### config.mk
export PLATFORM = asap7
export DESIGN_NAME = pipe_hazard_ctrl
export DESIGN_NICKNAME = d
export VERILOG_FILES = /design/src/rtl/mips_pkg.sv /design/src/rtl/fwd_unit.sv /design/src/rtl/pipe_hazard_ctrl.sv
export SDC_FILE = /design/constraint.sdc
export NUM_CORES = 1
export LEC_CHECK = 0
export ABC_AREA = 1
export BUFFER_PORTS_ARGS = -buffer_cell BUFx2_ASAP7_75t_R
export CAP_MARGIN = 25
export CORE_ASPECT_RATIO = 1.75
export CORE_UTILIZATION = 45
export CORNER = BC
export CTS_CLUSTER_DIAMETER = 50
export CTS_CLUSTER_SIZE = 30
export DETAILED_ROUTE_END_ITERATION = 10
export PLACE_DENSITY = 0.67
export SETUP_SLACK_MARGIN = 10.0
export SYNTH_ARGS = -nofsm -noshare
export SYNTH_HDL_FRONTEND = slang
export SYNTH_SLANG_ARGS = --single-unit
### constraint.sdc
# times in ps, capacitances in fF
create_clock -name clk -period 230 [get_ports clk]
set_input_delay 11.5 -clock clk [delete_from_list [all_inputs] [get_ports clk]]
set_output_delay 11.5 -clock clk [all_outputs]
set_load 1 [all_outputs]
### src/rtl/mips_pkg.sv
// Shared definitions for the MIPS pipeline control logic: forwarding
// select encodings, sequencing FSM states and the default halt code.
package mips_pkg;

  // Operand source selects driven to the EX-stage operand muxes
  localparam logic [1:0] FWD_RF  = 2'd0;
  localparam logic [1:0] FWD_MEM = 2'd1;
  localparam logic [1:0] FWD_WB  = 2'd2;

  // Sequencing FSM: normal execution or halted on a syscall
  typedef enum logic {
    ST_RUN  = 1'b0,
    ST_HALT = 1'b1
  } state_t;

  // v0 value that turns an EX-stage syscall into a halt request
  localparam logic [31:0] HALT_CODE_DEF = 32'd10;

endpackage

### src/rtl/fwd_unit.sv
// Forwarding compare for a single source operand. The youngest producer
// (MEM) wins over WB; register 0 is hard-wired and never forwards.
module fwd_unit
  import mips_pkg::*;
(
  input  logic [4:0] idx,
  input  logic [4:0] mem_dst,
  input  logic       mem_we,
  input  logic [4:0] wb_dst,
  input  logic       wb_we,
  output logic [1:0] sel
);

  // Priority compare: MEM first, then WB, else read the register file
  always_comb begin
    sel = FWD_RF;
    if (idx != 5'd0) begin
      if (mem_we && (mem_dst == idx)) begin
        sel = FWD_MEM;
      end else if (wb_we && (wb_dst == idx)) begin
        sel = FWD_WB;
      end
    end
  end

endmodule

### src/rtl/pipe_hazard_ctrl.sv
// Pipeline sequencing controller: operand forwarding, load-use stalls,
// taken-branch flushes, syscall halt FSM and display statistics.
module pipe_hazard_ctrl
  import mips_pkg::*;
#(
  parameter logic [31:0] HALT_CODE = HALT_CODE_DEF,
  parameter int unsigned CNT_W     = 32
) (
  input  logic             clk,
  input  logic             rst,
  input  logic [4:0]       id_r1_pos,
  input  logic [4:0]       id_r2_pos,
  input  logic             id_use_r1,
  input  logic             id_use_r2,
  input  logic [4:0]       ex_dst,
  input  logic             ex_we,
  input  logic             ex_mem_read,
  input  logic [4:0]       mem_dst,
  input  logic             mem_we,
  input  logic [4:0]       wb_dst,
  input  logic             wb_we,
  input  logic             ex_branch_taken,
  input  logic             ex_syscall,
  input  logic [31:0]      ex_v0,
  input  logic             go,
  output logic [1:0]       fwd_a,
  output logic [1:0]       fwd_b,
  output logic             pc_en,
  output logic             if_id_en,
  output logic             id_ex_flush,
  output logic             if_id_flush,
  output logic             pipe_freeze,
  output logic             halted,
  output logic [CNT_W-1:0] cycle_cnt,
  output logic [CNT_W-1:0] stall_cnt,
  output logic [CNT_W-1:0] flush_cnt
);

  state_t            state_reg, state_next;
  logic              resume_mask_reg, resume_mask_next;
  logic [CNT_W-1:0]  cycle_cnt_reg, stall_cnt_reg, flush_cnt_reg;

  logic [4:0]        src_idx [2];
  logic [1:0]        src_sel [2];

  logic              lu;
  logic              running;
  logic              branch_eff;
  logic              stall_eff;
  logic              halt_req;

  assign src_idx[0] = id_r1_pos;
  assign src_idx[1] = id_r2_pos;

  // One forwarding comparator per source operand (rs, rt)
  generate
    for (genvar gi = 0; gi < 2; gi++) begin : g_fwd
      fwd_unit u_fwd (
        .idx     (src_idx[gi]),
        .mem_dst (mem_dst),
        .mem_we  (mem_we),
        .wb_dst  (wb_dst),
        .wb_we   (wb_we),
        .sel     (src_sel[gi])
      );
    end
  endgenerate

  assign fwd_a = src_sel[0];
  assign fwd_b = src_sel[1];

  // Hazard qualification: a taken branch squashes the ID instruction, so
  // it cancels any load-use stall; the mask suppresses the still-present
  // syscall for the single cycle after a resume.
  always_comb begin
    lu = ex_mem_read && ex_we && (ex_dst != 5'd0) &&
         ((id_use_r1 && (ex_dst == id_r1_pos)) ||
          (id_use_r2 && (ex_dst == id_r2_pos)));
    running    = (state_reg == ST_RUN);
    branch_eff = running && ex_branch_taken;
    stall_eff  = running && lu && !ex_branch_taken;
    halt_req   = running && !resume_mask_reg && ex_syscall &&
                 (ex_v0 == HALT_CODE);
  end

  // FSM next state and pipeline control outputs
  always_comb begin
    state_next       = state_reg;
    resume_mask_next = 1'b0;
    pc_en            = 1'b1;
    if_id_en         = 1'b1;
    id_ex_flush      = 1'b0;
    if_id_flush      = 1'b0;
    pipe_freeze      = 1'b0;
    halted           = 1'b0;
    case (state_reg)
      ST_RUN: begin
        if (stall_eff) begin
          pc_en       = 1'b0;
          if_id_en    = 1'b0;
          id_ex_flush = 1'b1;
        end
        if (branch_eff) begin
          if_id_flush = 1'b1;
          id_ex_flush = 1'b1;
        end
        if (halt_req) begin
          pc_en      = 1'b0;
          if_id_en   = 1'b0;
          state_next = ST_HALT;
        end
      end
      ST_HALT: begin
        pc_en       = 1'b0;
        if_id_en    = 1'b0;
        pipe_freeze = 1'b1;
        halted      = 1'b1;
        if (go) begin
          state_next       = ST_RUN;
          resume_mask_next = 1'b1;
        end
      end
      default: begin
        state_next = ST_RUN;
      end
    endcase
  end

  // State, resume mask and statistics counters (frozen while halted)
  always_ff @(posedge clk) begin
    if (rst) begin
      state_reg       <= ST_RUN;
      resume_mask_reg <= 1'b0;
      cycle_cnt_reg   <= '0;
      stall_cnt_reg   <= '0;
      flush_cnt_reg   <= '0;
    end else begin
      state_reg       <= state_next;
      resume_mask_reg <= resume_mask_next;
      if (running) begin
        cycle_cnt_reg <= cycle_cnt_reg + CNT_W'(1);
      end
      if (stall_eff) begin
        stall_cnt_reg <= stall_cnt_reg + CNT_W'(1);
      end
      if (branch_eff) begin
        flush_cnt_reg <= flush_cnt_reg + CNT_W'(1);
      end
    end
  end

  assign cycle_cnt = cycle_cnt_reg;
  assign stall_cnt = stall_cnt_reg;
  assign flush_cnt = flush_cnt_reg;

endmodule

==> impl_metrics.tcl, run 1 <==
set metrics [dict create \
    status "finished, final reports clean" \
    diodes 0 \
    dieArea_um2 299 \
    endpoint_kind "primary output" \
    syn_nets 957 \
    drv_cap 0 \
    final-seq-area_um2 28.6 \
    synth-compound-area-share_pct 18.8 \
    io_pins 174 \
    wl_m2_um 757 \
    initial_core_util_pct 45.5 \
    path_clk_slew_ps 23 \
    hp-class "in2reg" \
    synthSimpleGateAreaFrac_pct 35.9 \
    vdd_ir_drop_max_v 0.00347 \
    async_reset_ff_share_pct 0 \
    finalSetupViolations 0 \
    first_global_vias 7794 \
    cts_root_buf "BUFx4" \
    start_kind "flip-flop" \
    total_power_mw 1.23 \
    finalSetupTns_ps 0 \
    fillers 1340 \
    yosysSeqAreaShare_pct 27.4 \
    maxSlewHeadroom_pct 61.9 \
    hold_viol_final 0 \
    crit_type "reg2out" \
    grt_pass1_wl_um 3630 \
    synth.avg_cell_area_um2 0.117 \
    multiInputGateArea_um2 66.9 \
    yosys.area_share.xor_xnor_pct 9.56 \
    numCtsBuffers 9 \
    synth_flop_cell "DFFHQNx1" \
    synth_seq_cells 98 \
    arrival_ps 203 \
    vias_per_cell 6.35 \
    finalCriticalPeriod_ps 214 \
    dieWidth_um 13.5 \
    clk_latency_ps 51 \
    p_per_area_mw_per_mm2 9890 \
    cp_max_fo 25 \
    m3_length_um 1290 \
    syn_inst 889 \
    finClkSkew_ps 3.55 \
    cts-htree-levels 3 \
    drive_above_1_share_pct 33.5 \
    vias 7797 \
    synth_area_um2 104 \
    max_freq_ghz 4.67 \
    synth_comb_area_leader "simple AND/OR/NAND/NOR gates" \
    fp.dieH_um 22.1 \
    grt_max_degree 57 \
    rows 74 \
    route.detailed.drc 0 \
    worst_pin_slew_ps 122 \
    clockBufferDepth 2 \
    tritoncts "built" \
    dr.first_iter.drc_count 89 \
    fin_util_pct 54.3 \
    rsz0062_at_grt "true" \
    p_leak_nw 77.8 \
    grt_overflow_total 0 \
    final_antenna_net_count 0 \
    portBuffers 173 \
    final_max_slew_viol_count 0 \
    wl_per_cell_um 1.89 \
    drt_wl_total_um 2320 \
    gp_congestion 0.554 \
    grt_usage_pct 9.62 \
    dr_wl_m4_um 180 \
    critPathRequiredTime_ps 219 \
    yosysWarnings 1 \
    synth_cell_types 31 \
    fin_nets 1142 \
    synth_fa_ha_area_share_pct 0 \
    dp_hpwl_um 1860 \
    areaGrowthSynthToFinish_pct 19.3 \
    cts_num_sinks 98 \
    firstDrtPassIters 2 \
    core_area_um2 229 \
    post-route-period-util_pct 93.0 \
]
## synth_stat cells, types with 5 or more instances
cell type    n  area, um2
OAI21x1     64       7.46
AND3x1      49       4.29
NOR3x1      13       2.08
OA21x2      23       2.35
XOR2x2      52       8.34
AOI21x1     65       7.58
XNOR2x2      9       1.44
BUFx3        5      0.437
DFFHQNx1    98       28.6
BUFx2       24       1.75
NAND3x1     22       3.53
AND4x1      12       1.22
INVx1      139       6.08
AND2x2      37       3.24
NAND2x1     88       7.70
AO21x1      13       1.14
OR4x1       19       1.94
NOR2x2       5      0.729
NOR2x1     129       11.3
## cells in the final DEF (no fill, tap or decap), types with 2 or more instances in the layout
cell type  count
OR5x1          4
BUFx4f         3
DFFHQNx1      96
AOI21x1       65
BUFx6f         9
AND4x1        12
NOR2x1       129
AO21x1        13
INVx1        138
BUFx4         10
NAND3x1       22
OR4x1         19
NAND2x1       87
XOR2x2        52
OAI21x1       64
NOR3x1        13
BUFx3         15
NOR2x2         5
XNOR2x2        9
OA21x2        23
OA211x2        4
AND2x2        37
AND3x1        49
BUFx2        178
DFFHQNx2       2
AOI211x1       2
INVx3          3
INVx2          3
NAND2x2        3
## area by class of cell
class / instances / area share [%]
inverters: 142 / 5.06
well taps: 148 / 3.47
multi-input cells: 618 / 53.9
flip-flops and latches: 98 / 23.0
clock inverters: 2 / 0.117
repair buffers: 205 / 12.9
clock buffers: 14 / 1.56
## per-layer routing
| layer | track usage (%) | share of wire, % |
|---|---|---|
| M2 | 16.9 | 33 |
| M3 | 22.7 | 56 |
| M4 | 3.66 | 7.8 |
| M5 | 2.90 | 4.0 |
| M6 | 0 | 0 |
| M7 | 0 | 0 |
## power breakdown
| group | total (mW) | internal [mW] | switching (mW) |
|---|---|---|---|
| clock | 0.445 | 0.216 | 0.229 |
| sequential | 0.643 | 0.640 | 0.00270 |
| combinational | 0.141 | 0.0710 | 0.0702 |
| total | 1.23 | 0.927 | 0.302 |
## worst paths after layout
path,end,cells past startpoint,startpoint,slack [ps]
setup reg to reg,stall_cnt[23],7,stall_cnt[4],18
hold reg to reg,flush_cnt[26],1,flush_cnt[26],38
hold / removal,resume_mask_reg,5,go,6
setup / recovery,id_ex_flush,5,state_reg,16
## repair_timing
action / CTS / global route
hold buffers: 7 / 0
cloned: 1 / 0
gates resized for setup: 13 / 5
setup buffers: 4 / 3
pin swaps: 1 / 3
hold endpoints to repair: 4 / 0
setup endpoints to repair: 5 / 6
## kinds of logic (layout without fill, tap and decap cells)
logic type | count (synthesis) | after routing
buffers and inverters | 173 | 363
xor gates and xnor gates | 62 | 62
AOI/OAI and AO/OA | 172 | 172
DFF | 98 | 98
and+or+nand+nor | 384 | 384
## worst max-delay path: stages, from the launching register on
cell and delay, ps:
DFFHQNx1 50, AND2x2 23, BUFx5 29, INVx3 15, NAND2x1 12, BUFx2 15
## stage by stage
stage          setup WS (ps)  cell area [um2]  cells  hold WS (ps)
6_report                16.0              124   1227          6.43
5_1_grt                 6.46              124   1227          3.27
2_1_floorplan           24.5              104    889          12.1
3_3_place_gp            16.3              121   1196          25.0
3_5_place_dp            14.5              121   1196          25.2
4_1_cts                 9.33              124   1224          2.44
Note: power is estimated with default switching activity, not from simulation.
==> run 2, diff against run 1 <==
--- a/config.mk
+++ b/config.mk
@@ -8,13 +8,15 @@
 export ABC_AREA = 1
 export BUFFER_PORTS_ARGS = -buffer_cell BUFx2_ASAP7_75t_R
 export CAP_MARGIN = 25
+export CELL_PAD_IN_SITES_DETAIL_PLACEMENT = 0
+export CELL_PAD_IN_SITES_GLOBAL_PLACEMENT = 1
 export CORE_ASPECT_RATIO = 1.75
-export CORE_UTILIZATION = 45
+export CORE_UTILIZATION = 43
 export CORNER = BC
 export CTS_CLUSTER_DIAMETER = 50
 export CTS_CLUSTER_SIZE = 30
 export DETAILED_ROUTE_END_ITERATION = 10
-export PLACE_DENSITY = 0.67
+export PLACE_DENSITY = 0.81
 export SETUP_SLACK_MARGIN = 10.0
 export SYNTH_ARGS = -nofsm -noshare
 export SYNTH_HDL_FRONTEND = slang
==> impl_metrics.tcl, run 2 (synthesis gave the netlist of run 1 again) <==
set metrics [dict create \
    dr.first_iter.drc_count 108 \
    fillers 1406 \
    cts_root_buf "BUFx4" \
    endpoint_kind "flip-flop" \
    fp.dieH_um 22.6 \
    core_area_um2 237 \
    dieWidth_um 13.8 \
    cts_num_sinks 98 \
    worst_pin_slew_ps 135 \
    final_cell_mix "BUFx2 (182), INVx1 (138), NOR2x1 (129)" \
    clk_latency_ps 51 \
    drv_cap 0 \
    wl_per_cell_um 1.93 \
    crit_type "reg2reg" \
    final-seq-area_um2 28.6 \
    p_leak_nw 77.1 \
    vdd_ir_drop_max_v 0.00320 \
    finClkSkew_ps 4.10 \
    status "finished, final reports clean" \
    finalCriticalPeriod_ps 212 \
    initial_core_util_pct 43.9 \
    portBuffers 173 \
    grt_overflow_total 0 \
    r2r_cells 7 \
    firstDrtPassIters 4 \
    final_antenna_net_count 0 \
    rows 75 \
    finalSetupViolations 0 \
    io_pins 174 \
    dp_hpwl_um 1900 \
    grt_max_degree 57 \
    drt_wl_total_um 2380 \
    critPathSlowestCell "DFFHQNx1" \
    route.detailed.drc 0 \
    endpoint "stall_cnt[23]" \
    r2r_start "stall_cnt[4]" \
    diodes 0 \
    slowest_delay_ps 50 \
    drive_above_1_share_pct 33.6 \
    tritoncts "built" \
    gp_congestion 0.562 \
    grt_pass1_wl_um 3700 \
    areaGrowthSynthToFinish_pct 18.9 \
    cts-htree-levels 3 \
    hold_start "ex_branch_taken" \
    vias 7832 \
    final_max_slew_viol_count 0 \
    max_freq_ghz 4.71 \
    path_clk_slew_ps 21 \
    first_global_vias 7672 \
    fin_util_pct 52.2 \
    dieArea_um2 311 \
    clockBufferDepth 2 \
    worstReg2RegEnd "stall_cnt[23]" \
    maxSlewHeadroom_pct 57.9 \
    multiInputGateArea_um2 66.9 \
    start_kind "flip-flop" \
    cp-startpoint "stall_cnt[4]" \
    numCtsBuffers 9 \
    grt_usage_pct 9.43 \
    arrival_ps 252 \
    post-route-period-util_pct 92.2 \
    hold_viol_final 0 \
    critPathRequiredTime_ps 269 \
    layout_commonest_cell "BUFx2" \
    reg2reg_slack_ps 18 \
    worstPathCellList "NOR2x1, NAND3x1, NOR2x1, NAND3x1, XOR2x2, NAND2x1, AOI21x1" \
    finalSetupTns_ps 0 \
    cp_max_fo 5 \
    hp-class "in2reg" \
    rsz0062_at_grt "true" \
    fin_nets 1144 \
    p_per_area_mw_per_mm2 9520 \
    vias_per_cell 6.37 \
]
==> run 2: cell count changes in the layout (fill, tap and decap cells not counted), moves of 2 or more <==
| cell | change |
|---|---|
| BUFx2 | +4 |
| BUFx3 | +3 |
| BUFx6f | -4 |
| INVx3 | -2 |
==> run 2: power by group <==
group	total [mW]	leakage, nW	switching (mW)	internal [mW]
Clock	0.395	1.36	0.219	0.176
Combinational	0.141	59.6	0.0701	0.0712
Sequential	0.643	16.2	0.00262	0.640
Total	1.18	77.1	0.292	0.887
==> run 2: layer usage <==
layer  GRT usage (%)  wire length, um  up-vias
M7                 0                0        -
M6                 0                0        0
M5              3.63              116        0
M4              3.54              170      101
M3              22.4             1310      334
M2              15.9              779     4187
M1                 -                -     3210
==> run 2: metrics by stage <==
step / setup slack [ps] / instances / hold slack [ps] / total power [mW] / cell area (um2)
floorplan: 24.5 / 889 / 12.1 / 0.763 / 104
global placement: 22.8 / 1199 / 25.1 / 0.807 / 120
detailed placement: 20.9 / 1199 / 25.6 / 0.808 / 120
CTS: 3.43 / 1227 / 0.658 / 1.19 / 123
global route: 6.41 / 1230 / 0.304 / 1.21 / 124
finish: 17.8 / 1230 / 3.91 / 1.18 / 124
==> run 2: timing repair <==
action                                  CTS  global route
endpoints found under the hold margin     7             0
cloned                                    1             0
pin swaps                                 0             3
setup buffers                             3             3
hold buffers                              9             0
endpoints found under the setup margin    3             7
gates resized for setup                  11             8
==> run 2: final cells by class <==
type	instances	area share, %
Clock buffer	14	1.33
Clock inverter	1	0.0589
Inverter	142	5.06
Multi-Input combinational cell	618	54.0
Sequential cell	98	23.1
Tap cell	150	3.53
Timing Repair Buffer	207	12.9
==> run 2: worst min path at each step <==
stage | slack [ps] | end | cells after the start
after CTS | 0.7 | flush_cnt[0] | 4
after global placement | 25 | resume_mask_reg | 2
final | 4 | flush_cnt[0] | 4
after detailed placement | 26 | resume_mask_reg | 2
after floorplan | 12 | resume_mask_reg | 1
after global routing | 0.3 | state_reg | 5
==> run 2: worst max-delay path: cells and delay by family, from the launching register on <==
family / cells / cell delay (ps)
xor gates and xnor gates: 1 / 32
AOI/OAI and AO/OA: 1 / 9
and+or+nand+nor: 5 / 107
DFF: 1 / 50
==> run 3, diff against run 2 <==
--- a/config.mk
+++ b/config.mk
@@ -17,6 +17,7 @@
 export CTS_CLUSTER_SIZE = 30
 export DETAILED_ROUTE_END_ITERATION = 10
 export PLACE_DENSITY = 0.81
+export RECOVER_POWER = 50
 export SETUP_SLACK_MARGIN = 10.0
 export SYNTH_ARGS = -nofsm -noshare
 export SYNTH_HDL_FRONTEND = slang
==> impl_metrics.tcl, run 3 (synthesis gave the netlist of run 1 again) <==
set metrics [dict create \
    r2r_cells 7 \
    m3_length_um 1310 \
    fp.dieH_um 22.6 \
    initial_core_util_pct 43.9 \
    grt_usage_pct 9.43 \
    post-route-period-util_pct 92.7 \
    maxSlewHeadroom_pct 57.9 \
    final_antenna_net_count 0 \
    route.detailed.drc 0 \
    worstPathCellList "NOR2x1, NAND3x1, NOR2x1, NAND3x1, XOR2x2, NAND2x1, AOI21x1" \
    dieWidth_um 13.8 \
    p_per_area_mw_per_mm2 9540 \
    core_area_um2 237 \
    vias 7780 \
    layout_commonest_cell "BUFx2" \
    finClkSkew_ps 4.10 \
    path_depth 7 \
    cts_num_sinks 98 \
    multiInputGateArea_um2 66.8 \
    drive_above_1_share_pct 33.1 \
    status "finished, final reports clean" \
    r2r_start "stall_cnt[4]" \
    rsz0062_at_grt "true" \
    final_cell_mix "BUFx2 (185), INVx1 (141), NOR2x1 (129)" \
    clk_latency_ps 51 \
    min_to "flush_cnt[0]" \
    internal-power_mw 0.887 \
    endpoint_kind "flip-flop" \
    firstDrtPassIters 4 \
    drv_cap 0 \
    final_max_slew_viol_count 0 \
    slowest_delay_ps 50 \
    cts-htree-levels 3 \
    io_pins 174 \
    pwr-share-comb_pct 12.0 \
    tritoncts "built" \
    cp_max_fo 5 \
    finalSetupTns_ps 0 \
    fin_util_pct 52.1 \
    drt_wl_total_um 2380 \
    total_power_mw 1.18 \
    hp-class "in2reg" \
    cts_root_buf "BUFx4" \
    dieArea_um2 311 \
    portBuffers 173 \
    hold_viol_final 0 \
    worstReg2RegEnd "stall_cnt[23]" \
    finalCriticalPeriod_ps 213 \
    finalSetupViolations 0 \
    max_freq_ghz 4.69 \
    critPathSlowestCell "DFFHQNx1" \
    dr.first_iter.drc_count 115 \
    diodes 0 \
    dp_hpwl_um 1900 \
    dr_wl_m4_um 169 \
    swShare_pct 24.7 \
    grt_max_degree 57 \
    wl_per_cell_um 1.93 \
    crit_type "reg2reg" \
    areaGrowthSynthToFinish_pct 18.6 \
    reg2reg_slack_ps 17 \
    hold_path_depth 4 \
    path_clk_slew_ps 21 \
    clockBufferDepth 2 \
    pwr-share-clk_pct 33.5 \
    hold_start "ex_branch_taken" \
    final-seq-area_um2 28.6 \
    first_global_vias 7672 \
    vdd_ir_drop_max_v 0.00320 \
    numCtsBuffers 9 \
    grt_overflow_total 0 \
    grt_pass1_wl_um 3700 \
    worst_pin_slew_ps 135 \
    p_leak_nw 76.6 \
    wl_m2_um 779 \
    fin_nets 1144 \
    vias_per_cell 6.33 \
    gp_congestion 0.562 \
    switching_power_mw 0.291 \
    p_seq_share_pct 54.5 \
    critical_path_buf_inv_count 0 \
    critPathRequiredTime_ps 269 \
    cp_top_family "simple AND/OR/NAND/NOR gates" \
    rows 75 \
    arrival_ps 253 \
    fillers 1409 \
    start_kind "flip-flop" \
]
-- run 3: per-layer routing --
metal / global-route usage, % / share of wire (%) / up-vias
M1: - / - / 3211
M4: 3.54 / 7.1 / 101
M6: 0 / 0 / 0
M5: 3.63 / 4.9 / 0
M3: 22.4 / 55 / 318
M2: 15.9 / 33 / 4150
M7: 0 / 0 / -
-- run 3: worst register-to-register path: stages, from the launching register on --
cell      delay, ps
DFFHQNx1         50
NOR2x1           19
NAND3x1          25
NOR2x1           26
NAND3x1          33
XOR2x2           33
NAND2x1           8
AOI21x1           9
-- run 3: power by group through the flow --
stage | combinational (mW) | sequential (mW) | clock (mW)
3_5_place_dp | 0.138 | 0.669 | 0
3_3_place_gp | 0.138 | 0.669 | 0
5_1_grt | 0.147 | 0.643 | 0.424
4_1_cts | 0.142 | 0.643 | 0.404
2_1_floorplan | 0.0943 | 0.669 | 0
6_report | 0.141 | 0.643 | 0.395
-- run 3: timing repair --
item | 4_1_cts | 5_1_grt
hold buffers | 9 | 0
setup buffers | 3 | 3
setup endpoints to repair | 3 | 7
endpoints found under the hold margin | 7 | 0
gates resized for setup | 11 | 8
gates cloned | 1 | 0
pin swaps | 0 | 3
-- run 3: worst max-delay path by stage --
stage,slack (ps),from,to
detailed placement,21,stall_cnt[1],stall_cnt[30]
finish,17,stall_cnt[4],stall_cnt[23]
global route,4,state_reg,pc_en
CTS,3,state_reg,id_ex_flush
global placement,23,stall_cnt[1],stall_cnt[30]
floorplan,24,stall_cnt[0],stall_cnt[23]
-- run 3: stage by stage --
step	area, um2	hold slack (ps)	setup slack, ps	cells
2_1_floorplan	104	12.1	24.5	889
3_3_place_gp	120	25.1	22.8	1199
3_5_place_dp	120	25.6	20.9	1199
4_1_cts	123	0.658	3.43	1227
5_1_grt	124	0.304	3.77	1230
6_report	124	3.55	16.9	1230
-- run 3: layout make-up --
type / count / share of cell area (%)
inverters: 142 / 5.04
clock buffers: 14 / 1.33
clock inverters: 1 / 0.0590
well taps: 150 / 3.54
multi-input cells: 618 / 54.1
flip-flops and latches: 98 / 23.1
repair buffers: 207 / 12.8
